File: src/rtl/sad_ctrl.sv
`default_nettype none
// ============================================================================
// Module   : sad_ctrl
// Summary  : Controller for a sum-of-absolute-differences datapath. It issues
//            the block reads and the accumulator clear/load/store strobes.
//            Build option SAD_CTRL_ABORT_EN adds the abort/aborted ports.
// Revision : 1.0 - initial release
// ============================================================================
module sad_ctrl #(
  parameter int BLOCK_SIZE = 256,
  parameter int ADDR_W     = 8
) (
  input  logic              clk,
  input  logic              Mrst,
`ifdef SAD_CTRL_ABORT_EN
  input  logic              abort,
  output logic              aborted,
`endif
  input  logic              go,
  output logic              mem_rd,
  output logic [ADDR_W-1:0] addr,
  output logic              sum_clr,
  output logic              sum_ld,
  output logic              sadreg_ld,
  output logic              busy,
  output logic              done
);

  localparam logic [ADDR_W-1:0] LAST_ADDR = ADDR_W'(BLOCK_SIZE - 1);

  typedef enum logic [2:0] {
    IDLE  = 3'd0,
    INIT  = 3'd1,
    READ  = 3'd2,
    DRAIN = 3'd3,
    STORE = 3'd4,
    DONE  = 3'd5
  } state_t;

  state_t state;

  // Outputs are registered from the next state, so each state's strobes are
  // valid for exactly the cycles that state occupies.
  always_ff @(posedge clk or posedge Mrst) begin
    if (Mrst) begin
      state     <= IDLE;
      mem_rd    <= 1'b0;
      addr      <= '0;
      sum_clr   <= 1'b0;
      sum_ld    <= 1'b0;
      sadreg_ld <= 1'b0;
      busy      <= 1'b0;
      done      <= 1'b0;
`ifdef SAD_CTRL_ABORT_EN
      aborted   <= 1'b0;
`endif
    end else begin
      sum_clr   <= 1'b0;
      sadreg_ld <= 1'b0;
      done      <= 1'b0;
      // Read data arrives one cycle after the strobe.
      sum_ld    <= mem_rd;
`ifdef SAD_CTRL_ABORT_EN
      aborted   <= 1'b0;
`endif
      case (state)
        IDLE: begin
          if (go) begin
            state   <= INIT;
            sum_clr <= 1'b1;
            busy    <= 1'b1;
            addr    <= '0;
          end
        end
        INIT: begin
          state  <= READ;
          mem_rd <= 1'b1;
          addr   <= '0;
        end
        READ: begin
          if (addr == LAST_ADDR) begin
            state  <= DRAIN;
            mem_rd <= 1'b0;
            addr   <= '0;
          end else begin
            addr <= addr + ADDR_W'(1);
          end
        end
        DRAIN: begin
          state     <= STORE;
          sadreg_ld <= 1'b1;
        end
        STORE: begin
          state <= DONE;
          done  <= 1'b1;
        end
        DONE: begin
          state <= IDLE;
          busy  <= 1'b0;
        end
        default: begin
          state  <= IDLE;
          mem_rd <= 1'b0;
          addr   <= '0;
          busy   <= 1'b0;
        end
      endcase
`ifdef SAD_CTRL_ABORT_EN
      // Abort overrides the normal transition only while the block is in flight.
      if (abort && (state == INIT || state == READ || state == DRAIN)) begin
        state     <= IDLE;
        mem_rd    <= 1'b0;
        addr      <= '0;
        sum_clr   <= 1'b0;
        sum_ld    <= 1'b0;
        sadreg_ld <= 1'b0;
        busy      <= 1'b0;
        done      <= 1'b0;
        aborted   <= 1'b1;
      end
`endif
    end
  end

endmodule
`default_nettype wire

File: config.mk
export PLATFORM = asap7
export DESIGN_NAME = sad_ctrl
export DESIGN_NICKNAME = d
export VERILOG_FILES = /design/src/rtl/sad_ctrl.sv
export SDC_FILE = /design/constraint.sdc
export NUM_CORES = 1
export LEC_CHECK = 0
export ABC_AREA = 1
export ABC_CLOCK_PERIOD_IN_PS = 390
export BUFFER_PORTS_ARGS = -buffer_cell BUFx4_ASAP7_75t_R
export CAP_MARGIN = 25
export CORE_MARGIN = 2
export CORE_UTILIZATION = 60
export CORNER = BC
export CTS_CLUSTER_DIAMETER = 15
export DETAILED_ROUTE_END_ITERATION = 7
export PLACE_DENSITY = 0.84
export SYNTH_ARGS = -nofsm -noshare
export SYNTH_HDL_FRONTEND = slang
export SYNTH_SLANG_ARGS = --single-unit
File: constraint.sdc
# times in ps, capacitances in fF
create_clock -name clk -period 390 [get_ports clk]
set_input_delay 19.5 -clock clk [delete_from_list [all_inputs] [get_ports clk]]
set_output_delay 19.5 -clock clk [all_outputs]
set_load 2 [all_outputs]
==> key figures, run 1 <==
Routing
  • DR WL M3: around 120 um
  • Avg Vias per Cell: roughly 5.2
  • Initial DRC count: 9
  • Detailed-route DRC error count: 0
  • Wl on M2: about 76 um
  • Routed len/inst: 1.298 um
  • WL M4: between 20 and 25 um
  • Total Wirelength: approximately 220 um
  • Via count: 895
  • Antenna-violating nets left: 0
  • DRT Pass-1 Iters: 2

Finish
  • Synthesis-to-finish area growth: 27.01%
  • # fillers: between 90 and 100
  • Area occupied by multi-input gates: around 6.4 um^2
  • Sequential cell area: 6.444 um^2
  • Fin area: 17.76 um^2
  • Antenna diodes: 0
  • Highest-count cells in the layout ignoring fill and taps: INVx1 (21), DFFASRHQNx1 (17), TIEHIx1 (17)
  • Most common cell after layout, fill and taps aside: INVx1
  • Share of cells above drive strength 1: 0.2555
  • Final #Nets: 141

Clocking
  • CTS tree: done
  • H-tree depth: 1
  • Clk root buf: BUFx2
  • CTS Hold Bufs: 0
  • Post-CTS Setup Inserts: 0
  • Clk sink count: 17
  • Worst-path clk slew: between 20 and 25 ps
  • Total CTS buffers: 3
  • Worst-Skew Late Latency: ~33 ps
  • Clk buf depth: 2
  • Post-CTS resize count: 0

Logic synthesis
  • Sequential share of the synthesized area: 0.4609
  • Syn. warnings: 1
  • Post-synth top area cell: DFFASRHQNx1
  • Netlist cell types: 18
  • Synth top area cells: DFFASRHQNx1 (46%), OAI21x1 (9.2%), NAND2x1 (8.1%)
  • Cell area after synthesis: around 14 um^2
  • Mapped Cells: just over 100
  • Yosys top cell area share: 0.4609
  • Yosys reg bits: 17
  • Synth Area per Inst: approximately 0.14 um^2

Worst setup path
  • Bufs and invs on worst path: 1
  • CP max FO: 6
  • Cell mode on critical path: NOR2x2
  • Crit end category: flop
  • Crit path max-delay family: simple AND/OR/NAND/NOR gates
  • CP peak stage delay: 62 ps
  • Slowest stage cell on the critical path: DFFASRHQNx1
  • Critical Path AT: 186 ps
  • CP Launch Type: flop
  • Worst EP required: 410 ps
  • CP cell instances: INVx4 > NOR2x2 > NAND2x1 > NAND2x2 > NOR2x2 > OAI21x1
  • Setup CP Type: flop to flop

Power
  • Maximum vdd drop: roughly 0.0022 V
  • Static Leak: approximately 10 nW
  • Pwr/cell area: around 5300 nW/um^2

STA
  • Slew Viols, Final: 0
  • Final Setup Violations: 0
  • Hold Fails Final Rpt: 0
  • Setup Skew: around 2.5 ps
  • Peak Freq: just over 6000 MHz
  • RSZ-0062 raised after global routing: no
  • Worst hold slack: about 2.5 ps
  • Final setup TNS: 0 ps
  • Crit share post-route: 0.4249
  • Relative slew slack: 0.6914
  • Worst-margin pin slew: around 100 ps
  • Min Clock Period, post-route: 165.7 ps

Job
  • Max Cap Viol: 0

Floorplan
  • DIE AREA: a little under 80 um^2
  • Die X: 8.827 um
  • Num rows: 17
  • Die Height: 8.827 um
  • # IOs: 17
  • CORE AREA: around 22 um^2
  • Starting density of the core: 0.6410

Placement
  • GPL Wtd Cong: around 0.51
  • Port Buffers: 16
  • DP Area: between 15 and 20 um^2
  • DPL Wire Length: ~190 um

Hold path
  • Worst min-delay path category: primary input to flop

Outcome
  • Status: finished clean

Global routing
  • Largest net degree at the start of global routing: 18
  • Vias in the first global route: 846
  • First-pass GRT wire length: about 380 um
  • GR Overflow Total: 0
  • Total GRT Usage: 0.03731
registers in the layout, summed over array words and instances, names as in the netlist:
name	flops
sadreg_ld	1
sum_ld	1
busy	1
state	3
done	1
sum_clr	1
addr	8
mem_rd	1
cell usage after synthesis:
master and count:
XOR2x2 3, INVx1 21, INVx4 1, INVx3 1, DFFASRHQNx1 17, AO21x1 4
NOR2x2 2, AOI21x1 5, NAND3x1 2, NAND2x1 13, AND3x1 4, NAND2x2 2
OAI21x1 11, TIEHIx1 1, OA21x2 1, AND2x2 5, AOI211x1 1, NOR2x1 7
cell type report:
class / count / area share
well taps: 34 / 0.05583
multi-input cells: 60 / 0.3612
clock buffers: 4 / 0.02545
tie cells: 17 / 0.04187
repair buffers: 16 / 0.09195
inverters: 23 / 0.06076
flip-flops and latches: 17 / 0.3629
worst register-to-register path: cells and delay by family (launching register included):
family	cells	stage delay (ps)
and+or+nand+nor	4	65
DFF	1	62
AOI/OAI and AO/OA	1	13
buffers and inverters	1	13
path summary, 6_finish.rpt:
check | end | cells after the start | slack, ps | start
min reg2reg | sum_ld | 1 | 37 | mem_rd
min in group asynchronous | busy | 2 | 12 | Mrst
max reg2reg | addr[4] | 6 | 224 | state[2]
max | addr[4] | 6 | 224 | state[2]
max in group asynchronous | done | 2 | 361 | Mrst
min | sum_clr | 2 | 3 | go
cell families after synthesis:
logic type / count (synthesis) / synth area share
AND/OR/NAND/NOR: 35 / 0.2461
buffers and inverters: 23 / 0.07716
AO/OA/AOI/OAI: 22 / 0.1783
flip-flops: 17 / 0.4609
XOR/XNOR: 3 / 0.03441
other: 1 / 0.003128
where the power goes:
group          internal, mW  switching, mW  total (mW)
clock network        0.0277         0.0208      0.0485
registers            0.0415              0      0.0415
logic              0.000679        0.00304     0.00372
total                0.0698         0.0238      0.0937
metal layers:
metal / part of all wire / GRT usage
M2: 0.34 / 0.07143
M3: 0.52 / 0.07991
M4: 0.099 / 0.01730
M5: 0.036 / 0.01168
M6: 0 / 0
M7: 0 / 0
per-stage QoR:
stage	utilization	setup WS [ps]	instances	power (mW)
final	0.8142	224.3	171	0.09367
after global routing	0.8142	220.0	171	0.09695
after CTS	0.8142	224.9	171	0.09407
after detailed placement	0.7934	228.2	167	0.04653
after global placement	0.7934	229.5	167	0.04652
after floorplan	-	237.6	117	0.04555
No activity file was read; power rests on OpenSTA's default activity.
==> inputs of run 2 (changes only) <==
Settings changed: ABC_CLOCK_PERIOD_IN_PS 390 to 158, CORE_UTILIZATION 60 to 55, PLACE_DENSITY 0.84 to 0.78.
Clock period 390 ps to 158 ps, I/O delays scaled along.
==> run 2 against run 1 <==
Net effect: sequential power is 150% higher; first-iteration DRC count stayed put; utilization is 4.4 points lower; critical path type unchanged.
==> key figures, run 2 (synthesis gave the netlist of run 1 again) <==
Routing
  • WL M4: 18 um (-18%)
  • Routed len/inst: 1.245 um (-4.1%)
  • Initial DRC count: 9 (unchanged)
  • Wl on M2: 85 um (+12%)
  • Total Wirelength: 229 um (+3.2%)
  • Detailed-route DRC error count: 0 (unchanged)
  • Avg Vias per Cell: 5.245 (+0.20%)
  • Antenna-violating nets left: 0 (unchanged)
  • Via count: 965 (+7.8%)
  • DRT Pass-1 Iters: 2 (unchanged)
  • DR WL M3: 113 um (-1.7%)

Floorplan
  • Starting density of the core: 0.5791 (-0.06191)
  • Die Height: 9.042 um (+2.4%)
  • DIE AREA: 81.76 um^2 (+4.9%)
  • Die X: 9.042 um (+2.4%)
  • # IOs: 17 (unchanged)
  • Num rows: 18 (+1)
  • CORE AREA: 24.14 um^2 (+11%)

Power
  • Maximum vdd drop: 0.006059 V (+180%)
  • Pwr/cell area: 10520 nW/um^2 (+100%)
  • Static Leak: 11.35 nW (+11%)
  • Total power: 0.1958 mW (+110%)

Global routing
  • Total GRT Usage: 0.03807 (+0.0007680)
  • Largest net degree at the start of global routing: 18 (unchanged)
  • First-pass GRT wire length: 384 um (+1.9%)
  • Vias in the first global route: 899 (+6.3%)
  • GR Overflow Total: 0 (unchanged)

Worst setup path
  • Worst EP required: 178 ps (-232 ps)
  • Critical Path AT: 172 ps (-13 ps)
  • Bufs and invs on worst path: 1 (unchanged)
  • CP Launch Type: flop
  • CP max FO: 6 (unchanged)
  • Crit end category: flop
  • Crit path max-delay family: simple AND/OR/NAND/NOR gates
  • Slowest stage cell on the critical path: DFFASRHQNx1
  • CP cell instances: INVx1 > NOR2x1 > NAND2x1 > NAND2x2 > NOR2x2 > OAI21x1
  • CP peak stage delay: 55 ps (-8 ps)
  • Setup CP Type: flop to flop

Clocking
  • Post-CTS resize count: 0 (unchanged)
  • Clk buf depth: 2 (unchanged)
  • CTS tree: done
  • Total CTS buffers: 3 (unchanged)
  • H-tree depth: 1 (unchanged)
  • Worst-Skew Late Latency: 33 ps (about the same)
  • Worst-path clk slew: 21 ps (about the same)
  • Clk sink count: 17 (unchanged)
  • Clk root buf: BUFx2

Finish
  • Synthesis-to-finish area growth: 33.06%
  • Final #Nets: 152 (+7.8%)
  • Largest register FFs: 8 (unchanged)
  • # fillers: 128 (+29%)
  • Biggest regs: addr x8, state x3
  • Sequential cell area: 6.444 um^2 (unchanged)
  • Area occupied by multi-input gates: 6.415 um^2 (unchanged)
  • Share of cells above drive strength 1: 0.3108 (+0.05534)
  • Highest-count cells in the layout ignoring fill and taps: INVx1 (21), DFFASRHQNx1 (17), TIEHIx1 (17)
  • Core Util, Final: 0.7705 (-0.04364)
  • Most flop-heavy register: addr
  • Antenna diodes: 0 (unchanged)
  • Most common cell after layout, fill and taps aside: INVx1

Job
  • Max Cap Viol: 0 (unchanged)

STA
  • Worst-margin pin slew: 102.2 ps (+3.430 ps)
  • Setup Skew: 2.450 ps (-0.007990 ps)
  • Crit share post-route: 0.9648 (+0.5400)
  • RSZ-0062 raised after global routing: no
  • Peak Freq: 6560 MHz (+8.7%)
  • Worst hold slack: 0.8411 ps (-1.693 ps)
  • Slew Viols, Final: 0 (unchanged)
  • Final Setup Violations: 0 (unchanged)
  • Min Clock Period, post-route: 152.4 ps (-13.25 ps)
  • Relative slew slack: 0.6807 (-0.01072)
  • Final setup TNS: 0 ps (unchanged)
  • Hold Fails Final Rpt: 0 (unchanged)

Placement
  • Port Buffers: 16 (unchanged)
  • DPL Wire Length: 192.9 um (+3.5%)
  • GPL Wtd Cong: 0.5175 (+2.4%)

Hold path
  • Worst min-delay path category: primary input to asynchronous set/reset pin

Outcome
  • Status: finished clean
==> run 2: repair_timing <==
action | CTS | global route
endpoints found under the setup margin | 0 | 5
hold buffers | 1 | 0
setup buffers | 0 | 2
endpoints found under the hold margin | 1 | 0
==> run 2: power by group <==
| part | internal, mW | total (mW) | switching (mW) | leakage, nW |
|---|---|---|---|---|
| Sequential | 0.102 | 0.102 | 0 | 1.85 |
| Combinational | 0.00208 | 0.00979 | 0.00769 | 9.33 |
| Clock | 0.0338 | 0.0836 | 0.0498 | 0.174 |
| Total | 0.138 | 0.196 | 0.0575 | 11.4 |
==> run 2: worst paths after layout <==
path | from | slack [ps] | to | depth (start not counted)
max | state[1] | 6 | addr[3] | 6
min | Mrst | 0.8 | sum_clr | 2
max reg2reg | state[1] | 6 | addr[3] | 6
min reg2reg | mem_rd | 36 | sum_ld | 1
max in group asynchronous | Mrst | 139 | done | 2
min in group clk | go | 3 | sum_clr | 3
==> run 2: worst reg2reg max path: stages, from the launching register on <==
cell and delay (ps):
DFFASRHQNx1 55, INVx1 12, NOR2x1 13, NAND2x1 15, NAND2x2 15, NOR2x2 18
OAI21x1 12
==> run 2: layout make-up <==
| cell class | instances | share of cell area |
|---|---|---|
| clock buffers | 4 | 0.01567 |
| inverters | 23 | 0.05799 |
| multi-input cells | 60 | 0.3448 |
| flip-flops and latches | 17 | 0.3464 |
| well taps | 36 | 0.05643 |
| tie cells | 17 | 0.03997 |
| repair buffers | 27 | 0.1387 |
==> run 2: stage by stage <==
stage                     instance area, um^2  instances  setup WS (ps)
after CTS                               18.43        182          3.076
final                                   18.60        184          5.556
after floorplan                         14.68        117          5.640
after global placement                  18.06        177          9.647
after global routing                    18.60        184          1.517
after detailed placement                18.06        177          6.046
==> run 2: layer usage <==
metal | track usage | share of wire | vias up
M7 | 0 | 0 | -
M2 | 0.07518 | 0.37 | 517
M5 | 0.01925 | 0.052 | 0
M3 | 0.07552 | 0.49 | 49
M4 | 0.01643 | 0.079 | 15
M1 | - | - | 384
M6 | 0 | 0 | 0
==> inputs of run 3 (changes only) <==
Settings changed: CORE_ASPECT_RATIO from default to 1.4.
==> run 3 against run 2 <==
Net effect: the flow now finishes with violations (hold timing); register-to-register slack hardly changed; worst setup slack worse by 0.68 ps; non-clock buffer count stayed put; sequential power hardly changed; clock power is 2% higher; utilization is 2.8 points higher; critical path type unchanged.
==> key figures, run 3 (synthesis gave the netlist of run 1 again) <==
Floorplan
  • Starting density of the core: 0.5931 (+0.01395)
  • # IOs: 17 (unchanged)
  • DIE AREA: 82.32 um^2 (+0.69%)
  • Die Height: 9.965 um (+10%)
  • Die X: 8.261 um (-8.6%)
  • Num rows: 21 (+3)
  • CORE AREA: 23.58 um^2 (-2.4%)

Finish
  • Core Util, Final: 0.7990 (+0.02848)
  • Final #Nets: 152 (unchanged)
  • Largest register FFs: 8 (unchanged)
  • Most flop-heavy register: addr
  • Sequential cell area: 6.444 um^2 (unchanged)
  • Biggest regs: addr x8, state x3
  • Highest-count cells in the layout ignoring fill and taps: INVx1 (21), DFFASRHQNx1 (17), TIEHIx1 (17)
  • Antenna diodes: 0 (unchanged)
  • Area occupied by multi-input gates: 6.474 um^2 (+0.91%)
  • Synthesis-to-finish area growth: 34.73%
  • Most common cell after layout, fill and taps aside: INVx1
  • # fillers: 125 (-2.3%)
  • Share of cells above drive strength 1: 0.3176 (+0.006757)

Placement
  • GPL Wtd Cong: 0.5334 (+3.1%)
  • DPL Wire Length: 201.7 um (+4.6%)
  • Port Buffers: 16 (unchanged)

Worst setup path
  • Slowest stage cell on the critical path: DFFASRHQNx1
  • CP cell instances: INVx4 > NOR2x2 > NAND2x2 > AOI21x1 > AOI211x1
  • R2R depth: 5 (-1)
  • CP Launch Type: flop
  • CP max FO: 7 (+1)
  • Worst EP required: 178 ps (about the same)
  • Crit end category: flop
  • Flop2flop setup slack: 5 ps (about the same)
  • CP peak stage delay: 54 ps (about the same)
  • Critical Path AT: 173 ps (about the same)
  • Setup CP Type: flop to flop

Routing
  • Total Wirelength: 241 um (+5.2%)
  • Via count: 925 (-4.1%)
  • Antenna-violating nets left: 0 (unchanged)
  • Initial DRC count: 6 (-3)
  • DRT Pass-1 Iters: 3 (+1)
  • Avg Vias per Cell: 4.868 (-7.2%)
  • Routed len/inst: 1.268 um (+1.9%)
  • Detailed-route DRC error count: 0 (unchanged)

STA
  • Crit share post-route: 0.9691 (+0.004273)
  • Final Setup Violations: 0 (unchanged)
  • Min Clock Period, post-route: 153.1 ps (+0.6751 ps)
  • Hold Fails Final Rpt: 1 (+1)
  • Final setup TNS: 0 ps (unchanged)
  • Peak Freq: 6531 MHz (-0.44%)
  • Worst-margin pin slew: 106.2 ps (+3.988 ps)
  • Worst hold slack: -0.1804 ps (-1.022 ps)
  • Slew Viols, Final: 0 (unchanged)
  • Relative slew slack: 0.6682 (-0.01246)
  • Setup Skew: 2.613 ps (+0.1624 ps)

Global routing
  • Vias in the first global route: 946 (+5.2%)
  • Total GRT Usage: 0.03868 (+0.0006021)
  • GR Overflow Total: 0 (unchanged)
  • Largest net degree at the start of global routing: 18 (unchanged)
  • First-pass GRT wire length: 415 um (+8.1%)

Outcome
  • Failing checks: hold timing
  • Status: finished with violations

Clocking
  • Worst-Skew Late Latency: 33 ps (about the same)
  • H-tree depth: 1 (unchanged)
  • Clk buf depth: 2 (unchanged)
  • Total CTS buffers: 3 (unchanged)
  • Clk sink count: 17 (unchanged)
  • CTS tree: done
  • Worst-path clk slew: 22 ps (+2 ps)
  • Clk root buf: BUFx2

Job
  • Max Cap Viol: 0 (unchanged)

Power
  • Maximum vdd drop: 0.004742 V (-22%)
  • Pwr/cell area: 10470 nW/um^2 (-0.55%)
  • Static Leak: 11.55 nW (+1.7%)
  • Total power: 0.1971 mW (+0.70%)

Hold path
  • Worst min-delay path category: primary input to asynchronous set/reset pin
==> run 3: area by class of cell <==
| cell class | count | share of cell area |
|---|---|---|
| inverter | 23 | 0.05728 |
| tie | 17 | 0.03947 |
| multi-input combinational | 60 | 0.3437 |
| timing repair buffer | 27 | 0.1370 |
| sequential | 17 | 0.3421 |
| tap | 42 | 0.06502 |
| clock buffer | 4 | 0.01548 |
==> run 3: worst paths after layout <==
check,start,endpoint
max in group asynchronous,Mrst,addr[6]
max,state[2],state[0]
max reg2reg,state[2],state[0]
min in group clk,go,sum_clr
min,Mrst,addr[0]
min reg2reg,mem_rd,sum_ld
==> run 3: critical path, delay by kind of cell (launching register included) <==
kind | cells | cell delay (ps)
flops | 1 | 54
compound gates | 2 | 32
buf+inv | 1 | 12
simple gates | 2 | 40
==> run 3: where the power goes <==
group          internal, mW  leakage (nW)  switching [mW]  total [mW]
Sequential            0.102          1.85               0       0.102
Clock                0.0339         0.174          0.0510      0.0849
Combinational       0.00209          9.52         0.00785     0.00995
==> run 3: per-layer routing <==
metal	global-route usage	vias up	wire length, um
M7	0	-	0
M6	0	0	0
M5	0.01147	0	5
M4	0.01798	7	21
M3	0.08278	36	130
M2	0.07486	498	83
M1	-	384	-
==> run 3: per-stage QoR <==
step / instances / hold slack [ps] / worst slack, ps / area (um^2)
floorplan: 117 / 9.417 / 5.640 / 14.68
global placement: 183 / 28.64 / 9.253 / 18.24
detailed placement: 183 / 28.77 / 7.193 / 18.24
CTS: 188 / 2.128 / 3.140 / 18.60
global route: 190 / 1.560 / -0.6443 / 18.84
finish: 190 / -0.1804 / 4.881 / 18.84
==> run 3: what timing repair did <==
item / in CTS / in global routing
resized for setup: 0 / 1
endpoints found under the setup margin: 0 / 6
setup buffers: 0 / 2
hold endpoints to repair: 1 / 0
hold buffers: 1 / 0
